## config.mk

```make
export PLATFORM = asap7
export DESIGN_NAME = td4_clock_ctrl
export DESIGN_NICKNAME = d
export VERILOG_FILES = /design/src/rtl/td4_clock_ctrl.sv
export SDC_FILE = /design/constraint.sdc
export NUM_CORES = 1
export LEC_CHECK = 0
export BUFFER_PORTS_ARGS = -buffer_cell BUFx2_ASAP7_75t_R
export CAP_MARGIN = 20
export CORE_MARGIN = 1
export CORE_UTILIZATION = 51
export CORNER = TC
export DETAILED_ROUTE_END_ITERATION = 8
export PLACE_DENSITY = 0.71
export SLEW_MARGIN = 20
export SYNTH_ARGS = -nofsm -noshare
export SYNTH_HDL_FRONTEND = slang
export SYNTH_SLANG_ARGS = --single-unit
```

## constraint.sdc

```tcl
# times in ps, capacitances in fF
create_clock -name clock -period 390 [get_ports clock]
set_input_delay 78 -clock clock [delete_from_list [all_inputs] [get_ports clock]]
set_output_delay 78 -clock clock [all_outputs]
set_load 1 [all_outputs]
```

## src/rtl/td4_clock_ctrl.sv

```systemverilog
// rtl/td4_clock_ctrl.sv - TD4 CPU clock-enable generator: slow/fast prescaler edges or debounced STEP button.
// Optional HALT_EN macro adds a same-domain halt input that drops pulses while high.
module td4_clock_ctrl #(
    parameter int DEBOUNCE_CYCLES = 1_000_000
) (
    input  logic       clock,
    input  logic       reset_n,
    input  logic       slow_clk_a,
    input  logic       slow_clk_b,
    input  logic [1:0] mode,
    input  logic       step_btn,
`ifdef HALT_EN
    input  logic       halt,
`endif
    output logic       cpu_clk_en,
    output logic       btn_level,
    output logic [7:0] tick_count
);

    localparam int CNT_W = $clog2(DEBOUNCE_CYCLES) + 1;
    localparam logic [CNT_W-1:0] C_CNT_MAX = CNT_W'(DEBOUNCE_CYCLES - 1);

    typedef enum logic [1:0] {
        S_IDLE    = 2'd0,
        S_ARM     = 2'd1,
        S_PRESSED = 2'd2,
        S_REL     = 2'd3
    } state_t;

    logic [1:0]       r_a_sync;
    logic [1:0]       r_b_sync;
    logic [1:0]       r_btn_sync;
    logic [1:0]       r_mode_s1;
    logic [1:0]       r_mode_s2;
    logic             r_a_prev;
    logic             r_b_prev;
    logic [2:0]       r_guard;

    state_t           r_state;
    state_t           w_state_nxt;
    logic [CNT_W-1:0] r_cnt;
    logic [CNT_W-1:0] w_cnt_nxt;
    logic             r_btn_level;
    logic             w_btn_level_nxt;
    logic             w_step;

    logic             r_clk_en;
    logic [7:0]       r_tick;

    logic             w_btn;
    logic             w_rise_a;
    logic             w_rise_b;
    logic             w_sel;
    logic             w_halt;
    logic             w_fire;

`ifdef HALT_EN
    assign w_halt = halt;
`else
    assign w_halt = 1'b0;
`endif

    // r_guard fills with ones so edges are ignored until r_*_prev holds post-reset data
    always_ff @(posedge clock or negedge reset_n) begin
        if (!reset_n) begin
            r_a_sync   <= 2'b00;
            r_b_sync   <= 2'b00;
            r_btn_sync <= 2'b00;
            r_mode_s1  <= 2'b00;
            r_mode_s2  <= 2'b00;
            r_a_prev   <= 1'b0;
            r_b_prev   <= 1'b0;
            r_guard    <= 3'b000;
        end else begin
            r_a_sync   <= {r_a_sync[0], slow_clk_a};
            r_b_sync   <= {r_b_sync[0], slow_clk_b};
            r_btn_sync <= {r_btn_sync[0], step_btn};
            r_mode_s1  <= mode;
            r_mode_s2  <= r_mode_s1;
            r_a_prev   <= r_a_sync[1];
            r_b_prev   <= r_b_sync[1];
            r_guard    <= {r_guard[1:0], 1'b1};
        end
    end

    assign w_btn    = r_btn_sync[1];
    assign w_rise_a = r_a_sync[1] & ~r_a_prev & r_guard[2];
    assign w_rise_b = r_b_sync[1] & ~r_b_prev & r_guard[2];

    always_ff @(posedge clock or negedge reset_n) begin
        if (!reset_n) begin
            r_state     <= S_IDLE;
            r_cnt       <= '0;
            r_btn_level <= 1'b0;
        end else begin
            r_state     <= w_state_nxt;
            r_cnt       <= w_cnt_nxt;
            r_btn_level <= w_btn_level_nxt;
        end
    end

    always_comb begin
        w_state_nxt = r_state;
        w_cnt_nxt   = r_cnt;
        case (r_state)
            S_IDLE: begin
                if (w_btn) begin
                    w_state_nxt = S_ARM;
                    w_cnt_nxt   = '0;
                end
            end
            S_ARM: begin
                if (!w_btn)
                    w_state_nxt = S_IDLE;
                else if (r_cnt == C_CNT_MAX)
                    w_state_nxt = S_PRESSED;
                else
                    w_cnt_nxt = r_cnt + 1'b1;
            end
            S_PRESSED: begin
                if (!w_btn) begin
                    w_state_nxt = S_REL;
                    w_cnt_nxt   = '0;
                end
            end
            S_REL: begin
                if (w_btn)
                    w_state_nxt = S_PRESSED;
                else if (r_cnt == C_CNT_MAX)
                    w_state_nxt = S_IDLE;
                else
                    w_cnt_nxt = r_cnt + 1'b1;
            end
            default: w_state_nxt = S_IDLE;
        endcase
    end

    // A bounce back to PRESSED from REL keeps the level high and issues no new step
    always_comb begin
        w_step          = 1'b0;
        w_btn_level_nxt = r_btn_level;
        if (r_state == S_ARM && w_btn && r_cnt == C_CNT_MAX) begin
            w_step          = 1'b1;
            w_btn_level_nxt = 1'b1;
        end
        if (r_state == S_REL && !w_btn && r_cnt == C_CNT_MAX)
            w_btn_level_nxt = 1'b0;
    end

    always_comb begin
        w_sel = 1'b0;
        case (r_mode_s2)
            2'b00:   w_sel = w_rise_a;
            2'b01:   w_sel = w_rise_b;
            2'b10:   w_sel = w_step;
            default: w_sel = 1'b0;
        endcase
    end

    assign w_fire = w_sel & ~w_halt;

    always_ff @(posedge clock or negedge reset_n) begin
        if (!reset_n) begin
            r_clk_en <= 1'b0;
            r_tick   <= 8'd0;
        end else begin
            r_clk_en <= w_fire;
            if (w_fire)
                r_tick <= r_tick + 8'd1;
        end
    end

    assign cpu_clk_en = r_clk_en;
    assign btn_level  = r_btn_level;
    assign tick_count = r_tick;

endmodule
```

==> results.json, run 1 <==
{
  "outcome": "complete, no violations",
  "viasPerCell": 5.788,
  "worstSetupPathType": "register to register",
  "cts_root_buf": "BUFx2",
  "ys_warn_count": 1,
  "dp_hpwl_um": 317.7,
  "syn_avg_cell_area_sq_um": 0.1614,
  "overflow": 0,
  "rr_endpoint": "tick_count[6]$_DFFE_PN0P_",
  "period_share_pct": 93.90,
  "syn_to_final_growth_pct": 16.51,
  "grt_max_degree": 49,
  "clkSlewWorstSetupHoldPaths_ps": 47,
  "yosys.cell_count.top_type": "DFFASRHQNx1",
  "period_needed_ps": 366.2,
  "io_pins": 17,
  "yosysTopAreaCell": "DFFASRHQNx1",
  "worst_pin_slew_ps": 207.3,
  "die_w_um": 9.896,
  "ant_nets": 0,
  "syn_inst": 197,
  "hp-class": "input port to register",
  "synth_common_cells": "48 x DFFASRHQNx1, 37 x INVx1, 12 x AND2x2, 12 x NAND2x1, 12 x XNOR2x2",
  "wl_m4_um": 34,
  "rsz0062_at_grt": "false",
  "m2_length_um": 159,
  "cts_tree": "built",
  "layout.nets": 271,
  "drt_wl_total_um": 430,
  "synth_area_sq_um": 31.80,
  "cp-start-kind": "register",
  "rr_startpoint": "r_cnt[3]$_DFFE_PN0P_",
  "dr_wl_m3_um": 221,
  "cp_slowest_cell": "DFFASRHQNx1",
  "crit_fanout": 6,
  "clk_latency_ps": 58,
  "rrSetupSlack_ps": 24,
  "fmax_mhz": 2731,
  "fin_ws_ps": 23.79,
  "setup_viol": 0,
  "synthTopCellsByArea": "DFFASRHQNx1 57%, XNOR2x2 6.1%, INVx1 5.1%",
  "dieArea_sq_um": 97.93,
  "synthArstFlopShare_pct": 100.0,
  "cts.sinks": 48,
  "max_stage_delay_ps": 75,
  "drive_gt1_share_pct": 23.40,
  "maxSlewHeadroom_pct": 35.22,
  "num_antenna_cells": 0,
  "core_area_sq_um": 59.19,
  "num_rows": 28,
  "hold_violations": 0,
  "leakage_nw": 23.45,
  "synthFlopType": "DFFASRHQNx1",
  "synth_seq_cells": 48,
  "required_ps": 434,
  "post_cts_resized": 0,
  "arrival_ps": 411,
  "power.density_nw_per_um2": 6016,
  "via_count": 1858,
  "synth_top_cell_area_share_pct": 57.22,
  "gp_congestion": 0.5462,
  "drtIter0Drc": 53,
  "cp-end-kind": "register",
  "setup_tns_ps": 0,
  "path_cells": "OR5x1, OR5x1, OR4x1, AO21x2, OR4x1, XNOR2x2",
  "start_util_pct": 53.72,
  "wl_per_cell_um": 1.340,
  "ctsHoldBuffers": 0,
  "drc": 0,
  "fin_cells": 321,
  "htree_num_levels": 2,
  "whs_path_depth": 1,
  "cap_violations": 0,
  "port-buffer-count": 16,
  "dieHeight_um": 9.896,
  "max-vdd-ir-drop_mv": 1.593,
  "skew_ps": 7.107,
  "min_to": "r_btn_sync[0]$_DFF_PN0_",
  "grt_pass1_wl_um": 731,
  "cts_max_path_buffers": 2,
  "synth_cell_types": 25,
  "grtUsageTotal_pct": 5.780,
  "yosysSeqAreaShare_pct": 57.22,
  "dr.pass1.iters": 2,
  "hp-start": "step_btn",
  "post-cts-setup-buffers": 0,
  "ff2ff_path_depth": 6,
  "placed_cells": 313,
  "numCtsBuffers": 5,
  "maxSlewViolCount": 0,
  "grt_pass1_vias": 1739,
  "place_ws_ps": 28.80
}
## layout by cell type, fill, tap and decap left out
master / netlist / routed
OA211x2: 1 / 1
INVx6: 0 / 1
AND2x2: 12 / 12
AOI21x1: 3 / 3
OA31x2: 1 / 1
OR4x1: 6 / 6
OR3x1: 9 / 9
AO32x1: 2 / 2
OR2x2: 4 / 4
AO21x1: 5 / 5
XOR2x2: 4 / 4
AND3x1: 11 / 11
AO21x2: 1 / 1
NOR2x1: 4 / 4
OA21x2: 3 / 3
INVx4: 0 / 1
NAND3x1: 3 / 3
NAND2x1: 12 / 12
AND4x1: 1 / 1
DFFASRHQNx1: 48 / 48
BUFx2: 4 / 21
OR5x1: 6 / 6
INVx1: 37 / 37
XNOR2x1: 1 / 1
TIEHIx1: 1 / 49
OAI21x1: 6 / 6
INVx3: 0 / 1
XNOR2x2: 12 / 12
## flip-flops by register name, indices dropped and copies added, names as in the netlist, 2 cells and up
name / count
r_mode_s2: 2
r_state: 2
r_b_sync: 2
r_a_sync: 2
r_guard: 3
r_mode_s1: 2
r_cnt: 21
tick_count: 8
r_btn_sync: 2
## cell families (layout without fill, tap and decap cells)
group	after synthesis	count (layout)	synth area share (%)
XOR/XNOR	17	17	8.620
buffers and inverters	41	61	6.006
other	1	49	0.1376
flip-flops	48	48	57.22
AO/OA/AOI/OAI	22	22	7.749
AND/OR/NAND/NOR	68	68	20.27
## worst max-delay path: cells and delay by family, from the launching register on
kind / cells / cell delay [ps]
compound gates: 1 / 36
xor+xnor: 1 / 30
flops: 1 / 75
simple gates: 4 / 211
## how the worst max path moves through the flow
stage                    startpoint                   endpoint
2_1_floorplan  r_cnt[3]$_DFFE_PN0P_  tick_count[7]$_DFFE_PN0P_
3_3_place_gp   r_cnt[3]$_DFFE_PN0P_  tick_count[7]$_DFFE_PN0P_
3_5_place_dp   r_cnt[1]$_DFFE_PN0P_  tick_count[7]$_DFFE_PN0P_
4_1_cts        r_cnt[1]$_DFFE_PN0P_  tick_count[6]$_DFFE_PN0P_
5_1_grt        r_cnt[3]$_DFFE_PN0P_  tick_count[7]$_DFFE_PN0P_
6_report       r_cnt[3]$_DFFE_PN0P_  tick_count[6]$_DFFE_PN0P_
## through the flow
stage / hold slack (ps) / utilization, % / total power [W] / cell area [sq um]
finish: 10.23 / 62.59 / 0.0002229 / 37.05
global route: 6.438 / 62.59 / 0.0002312 / 37.05
CTS: 8.973 / 62.59 / 0.0002248 / 37.05
detailed placement: 47.45 / 61.50 / 0.0001598 / 36.41
global placement: 46.84 / 61.50 / 0.0001592 / 36.41
floorplan: 46.63 / - / 0.0001477 / 33.90
## layer usage
metal  vias up  global-route usage (%)  share of wire [%]
M7           -                       0                  0
M6           0                       0                  0
M5           0                   2.455                3.5
M4          19                   1.984                7.9
M3          78                   11.63                 51
M2        1046                   12.37                 37
M1         715                       -                  -
## power by group
group / switching (W) / internal, W / leakage, nW
combinational: 0.0000191 / 0.0000183 / 15.2
clock: 0.0000496 / 0.0000175 / 0.674
sequential: 0.00000941 / 0.000109 / 7.54
total: 0.0000781 / 0.000145 / 23.4
## layout make-up
cell class / instances / area (sq um)
tie: 49 / 2.143
multi-input combinational: 107 / 11.65
clock inverter: 3 / 0.2770
inverter: 37 / 1.618
sequential: 48 / 18.20
clock buffer: 5 / 0.3645
tap: 56 / 1.633
timing repair buffer: 16 / 1.166
fill: 338 / 22.15
Note: power is estimated with default switching activity, not from simulation.
==> run 2, diff against run 1 <==
--- a/config.mk
+++ b/config.mk
@@ -7,7 +7,7 @@
 export LEC_CHECK = 0
 export BUFFER_PORTS_ARGS = -buffer_cell BUFx2_ASAP7_75t_R
 export CAP_MARGIN = 20
-export CORE_MARGIN = 1
+export CORE_MARGIN = 2.5
 export CORE_UTILIZATION = 51
 export CORNER = TC
 export DETAILED_ROUTE_END_ITERATION = 8
==> run 2 against run 1 <==
Against the previous run:
- worst hold slack better by 2.0 ps
- register-to-register slack lost 2 ps
- routed wire length rose by 3.7%
- sequential cell count unchanged
- maximum frequency fell by 0.68%
- critical path depth did not move
- first-iteration DRC count down 3.8%
- clock-buffer cell count is the same
- clock skew down 0.11 ps
- sequential power barely moved
- critical endpoint is now tick_count[7]$_DFFE_PN0P_
- highest routed layer unchanged
==> results.json, run 2 (same netlist as run 1, synthesis figures left out) <==
{
  "post_cts_resized": 0,
  "ant_nets": 0,
  "pwr-share-clk_pct": 30.1,
  "die_w_um": 12.90,
  "overflow": 0,
  "leakage_nw": 23.45,
  "worst_pin_slew_ps": 215.4,
  "rr_startpoint": "r_cnt[3]$_DFFE_PN0P_",
  "cp-start-kind": "register",
  "final_common_cell": "TIEHIx1",
  "max-vdd-ir-drop_mv": 2.191,
  "cts_max_path_buffers": 2,
  "crit_fanout": 6,
  "hp-start": "mode[1]",
  "cts_tree": "built",
  "mostFrequentLayoutCells": "49 x TIEHIx1, 48 x DFFASRHQNx1, 37 x INVx1, 21 x BUFx2",
  "rsz0062_at_grt": "false",
  "arrival_ps": 409,
  "clk_latency_ps": 58,
  "num_antenna_cells": 0,
  "drt_wl_total_um": 446,
  "drtIter0Drc": 51,
  "p_int_w": 0.0001448,
  "port-buffer-count": 16,
  "min_to": "r_mode_s1[1]$_DFF_PN0_",
  "whs_ps": 12.27,
  "syn_to_final_growth_pct": 16.51,
  "grt_max_degree": 49,
  "hp-class": "input port to register",
  "cap_violations": 0,
  "hold_violations": 0,
  "rrSetupSlack_ps": 21,
  "whs_path_depth": 1,
  "dieHeight_um": 12.90,
  "worstSetupPathType": "register to register",
  "seq_power_share_pct": 53.1,
  "fmax_mhz": 2712,
  "via_count": 1838,
  "maxSlewHeadroom_pct": 32.68,
  "cp-end-kind": "register",
  "power_switching_w": 0.00007814,
  "period_share_pct": 94.54,
  "setup_tns_ps": 0,
  "period_needed_ps": 368.7,
  "ctsHoldBuffers": 0,
  "grt_pass1_vias": 1632,
  "clkSlewWorstSetupHoldPaths_ps": 45,
  "htree_num_levels": 2,
  "largest_reg_flops": 21,
  "ff2ff_path_depth": 6,
  "cts_root_buf": "BUFx2",
  "start_util_pct": 53.72,
  "outcome": "complete, no violations",
  "core_area_sq_um": 59.19,
  "drive_gt1_share_pct": 23.40,
  "grt_pass1_wl_um": 753,
  "gp_congestion": 0.5416,
  "cts.sinks": 48,
  "setup_viol": 0,
  "numCtsBuffers": 5,
  "skew_ps": 6.993,
  "power.density_nw_per_um2": 6019,
  "grtUsageTotal_pct": 3.430,
  "dp_hpwl_um": 338.6,
  "layout.nets": 271,
  "num_rows": 28,
  "placed_cells": 313,
  "post-cts-setup-buffers": 0,
  "switching_share_pct": 35.04,
  "regMostFlops": "r_cnt",
  "combPwrFrac_pct": 16.9,
  "drc": 0,
  "io_pins": 17,
  "rr_endpoint": "tick_count[7]$_DFFE_PN0P_",
  "dieArea_sq_um": 166.3,
  "viasPerCell": 5.726,
  "required_ps": 431,
  "fin_cells": 321,
  "maxSlewViolCount": 0,
  "postLayoutCoreUtil_pct": 62.59,
  "dr.pass1.iters": 2,
  "wl_per_cell_um": 1.389
}
[run 2: cell counts in the layout (fill, tap and decap cells not counted)]
No cell type changed its count.
[run 2: final cells by class]
class                      count  area (sq um)
clock buffer                   5        0.3645
clock inverter                 3        0.2770
fill                         307         22.15
inverter                      37         1.618
multi-input combinational    107         11.65
sequential                    48         18.20
tap                           56         1.633
tie                           49         2.143
timing repair buffer          16         1.166
[run 2: metrics by stage]
step	worst slack (ps)	power, W	cell area [sq um]
finish	21.30	0.0002230	37.05
global route	12.89	0.0002322	37.05
CTS	21.76	0.0002252	37.05
detailed placement	27.25	0.0001604	36.41
global placement	29.89	0.0001599	36.41
floorplan	40.17	0.0001477	33.90
[run 2: worst max-delay path by stage]
stage,from,end,slack [ps],cells past startpoint
finish,r_cnt[3]$_DFFE_PN0P_,tick_count[7]$_DFFE_PN0P_,21,6
floorplan,r_cnt[3]$_DFFE_PN0P_,tick_count[7]$_DFFE_PN0P_,40,6
global route,r_cnt[3]$_DFFE_PN0P_,tick_count[7]$_DFFE_PN0P_,13,6
CTS,r_cnt[3]$_DFFE_PN0P_,tick_count[7]$_DFFE_PN0P_,22,6
detailed placement,r_cnt[3]$_DFFE_PN0P_,tick_count[7]$_DFFE_PN0P_,27,6
global placement,r_cnt[3]$_DFFE_PN0P_,tick_count[7]$_DFFE_PN0P_,30,6
[run 2: critical path, stage by stage, from the launching register on]
cell and delay, ps:
DFFASRHQNx1 75, OR5x1 64, OR5x1 59, OR4x1 48, AO21x2 36, OR5x1 54, XNOR2x1 14
[run 2: per-layer routing]
layer | up-vias | GRT usage (%) | wire length (um)
M2 | 1039 | 7.562 | 182
M3 | 70 | 6.747 | 223
M4 | 14 | 1.605 | 33
M7 | - | 0 | 0
M5 | 0 | 0.8053 | 7
M6 | 0 | 0 | 0
M1 | 715 | - | -
[run 2: power by group through the flow]
stage	Clock, W	Combinational, W	Sequential [W]
2_1_floorplan	0	0.0000268	0.000121
3_3_place_gp	0	0.0000378	0.000122
3_5_place_dp	0	0.0000382	0.000122
4_1_cts	0.0000686	0.0000383	0.000118
5_1_grt	0.0000724	0.0000405	0.000119
6_report	0.0000670	0.0000376	0.000118
==> run 3, diff against run 2 <==
--- a/config.mk
+++ b/config.mk
@@ -12,6 +12,7 @@
 export CORNER = TC
 export DETAILED_ROUTE_END_ITERATION = 8
 export PLACE_DENSITY = 0.71
+export RECOVER_POWER = 100
 export SLEW_MARGIN = 20
 export SYNTH_ARGS = -nofsm -noshare
 export SYNTH_HDL_FRONTEND = slang
==> run 3 against run 2 <==
Against the previous run:
- non-clock buffer count unchanged
- clock skew stayed put
- cell count unchanged
- clock power barely moved
- worst setup slack worse by 4.5 ps
- critical endpoint is now tick_count[6]$_DFFE_PN0P_
==> results.json, run 3 (same netlist as run 1, synthesis figures left out) <==
{
  "outcome": "complete, no violations",
  "p_int_w": 0.0001448,
  "whs_ps": 12.27,
  "maxSlewViolCount": 0,
  "post-cts-setup-buffers": 0,
  "cap_violations": 0,
  "wl_per_cell_um": 1.393,
  "drc": 0,
  "grt_pass1_wl_um": 753,
  "skew_ps": 6.993,
  "multi_input_area_sq_um": 11.63,
  "setup_tns_ps": 0,
  "core_area_sq_um": 59.19,
  "fill_cells": 308,
  "hp-class": "input port to register",
  "cp-start-kind": "register",
  "path_delay_family": "simple AND/OR/NAND/NOR gates",
  "cts_tree": "built",
  "max_stage_delay_ps": 75,
  "start_util_pct": 53.72,
  "gp_congestion": 0.5416,
  "num_rows": 28,
  "cts_root_buf": "BUFx2",
  "min_to": "r_mode_s1[1]$_DFF_PN0_",
  "arrival_ps": 417,
  "cts.sinks": 48,
  "rr_startpoint": "r_cnt[3]$_DFFE_PN0P_",
  "setup_viol": 0,
  "grtUsageTotal_pct": 3.430,
  "path_cells": "OR5x1, OR5x1, OR4x1, AO21x1, OR4x1, XNOR2x2",
  "dieArea_sq_um": 166.3,
  "syn_to_final_growth_pct": 16.46,
  "period_share_pct": 95.70,
  "ant_nets": 0,
  "crit_buf_inv": 0,
  "rr_endpoint": "tick_count[6]$_DFFE_PN0P_",
  "num_antenna_cells": 0,
  "viasPerCell": 5.726,
  "drt_wl_total_um": 447,
  "ff2ff_path_depth": 6,
  "worstSetupPathType": "register to register",
  "postLayoutCoreUtil_pct": 62.56,
  "worst_pin_slew_ps": 215.4,
  "final_common_cell": "TIEHIx1",
  "dieHeight_um": 12.90,
  "wl_m4_um": 33,
  "max-vdd-ir-drop_mv": 2.191,
  "period_needed_ps": 373.2,
  "drtIter0Drc": 51,
  "crit_fanout": 6,
  "power.density_nw_per_um2": 6021,
  "seqCellArea_sq_um": 18.20,
  "io_pins": 17,
  "regMostFlops": "r_cnt",
  "dp_hpwl_um": 338.6,
  "post_cts_resized": 0,
  "grt_pass1_vias": 1632,
  "required_ps": 434,
  "fmax_mhz": 2679,
  "clkSlewWorstSetupHoldPaths_ps": 45,
  "whs_path_depth": 1,
  "via_count": 1838,
  "hold_violations": 0,
  "m2_length_um": 182,
  "pwr-share-clk_pct": 30.1,
  "ctsHoldBuffers": 0,
  "grt_max_degree": 49,
  "combPwrFrac_pct": 16.9,
  "die_w_um": 12.90,
  "seq_power_share_pct": 53.1,
  "maxSlewHeadroom_pct": 32.68,
  "port-buffer-count": 16,
  "mostFrequentLayoutCells": "49 x TIEHIx1, 48 x DFFASRHQNx1, 37 x INVx1, 21 x BUFx2",
  "cts_max_path_buffers": 2,
  "switching_share_pct": 35.04,
  "rrSetupSlack_ps": 17,
  "cp-startpoint": "r_cnt[3]$_DFFE_PN0P_",
  "clk_latency_ps": 58,
  "htree_num_levels": 2,
  "cp-end-kind": "register",
  "layout.nets": 271,
  "cp_slowest_cell": "DFFASRHQNx1",
  "leakage_nw": 23.39,
  "dr_wl_m3_um": 223,
  "numCtsBuffers": 5,
  "hp-start": "mode[1]",
  "power_switching_w": 0.00007813,
  "rsz0062_at_grt": "false",
  "overflow": 0,
  "dr.pass1.iters": 2,
  "drive_gt1_share_pct": 23.02,
  "largest_reg_flops": 21
}
## run 3: worst max path at each step
stage / endpoint / slack [ps] / depth (start not counted)
2_1_floorplan: tick_count[7]$_DFFE_PN0P_ / 40 / 6
3_5_place_dp: tick_count[7]$_DFFE_PN0P_ / 27 / 6
3_3_place_gp: tick_count[7]$_DFFE_PN0P_ / 30 / 6
4_1_cts: tick_count[7]$_DFFE_PN0P_ / 22 / 6
5_1_grt: tick_count[6]$_DFFE_PN0P_ / 8 / 6
6_report: tick_count[6]$_DFFE_PN0P_ / 17 / 6
## run 3: routing by layer
layer | vias to the layer above | GRT usage [%] | part of all wire, %
M1 | 715 | - | -
M2 | 1039 | 7.562 | 41
M3 | 70 | 6.747 | 50
M4 | 14 | 1.605 | 7.4
M5 | 0 | 0.8053 | 1.6
M6 | 0 | 0 | 0
M7 | - | 0 | 0
## run 3: area by class of cell
| class | count | area share [%] |
|---|---|---|
| flip-flops and latches | 48 | 49.13 |
| multi-input cells | 107 | 31.42 |
| tie cells | 49 | 5.787 |
| clock inverters | 3 | 0.7480 |
| inverters | 37 | 4.370 |
| clock buffers | 5 | 0.9843 |
| repair buffers | 16 | 3.150 |
| well taps | 56 | 4.409 |
## run 3: per-stage QoR
stage               power [W]  worst slack (ps)  instances  area (sq um)
detailed placement  0.0001604             27.25        313         36.41
global route        0.0002322             7.503        321         37.03
global placement    0.0001599             29.89        313         36.41
CTS                 0.0002252             21.76        321         37.05
finish              0.0002230             16.75        321         37.03
floorplan           0.0001477             40.17        245         33.90
## run 3: power by group through the flow
stage	clock, W	sequential (W)	combinational [W]
final	0.0000670	0.000118	0.0000376
after global routing	0.0000724	0.000119	0.0000405
after CTS	0.0000686	0.000118	0.0000383
after detailed placement	0	0.000122	0.0000382
after global placement	0	0.000122	0.0000378
after floorplan	0	0.000121	0.0000268
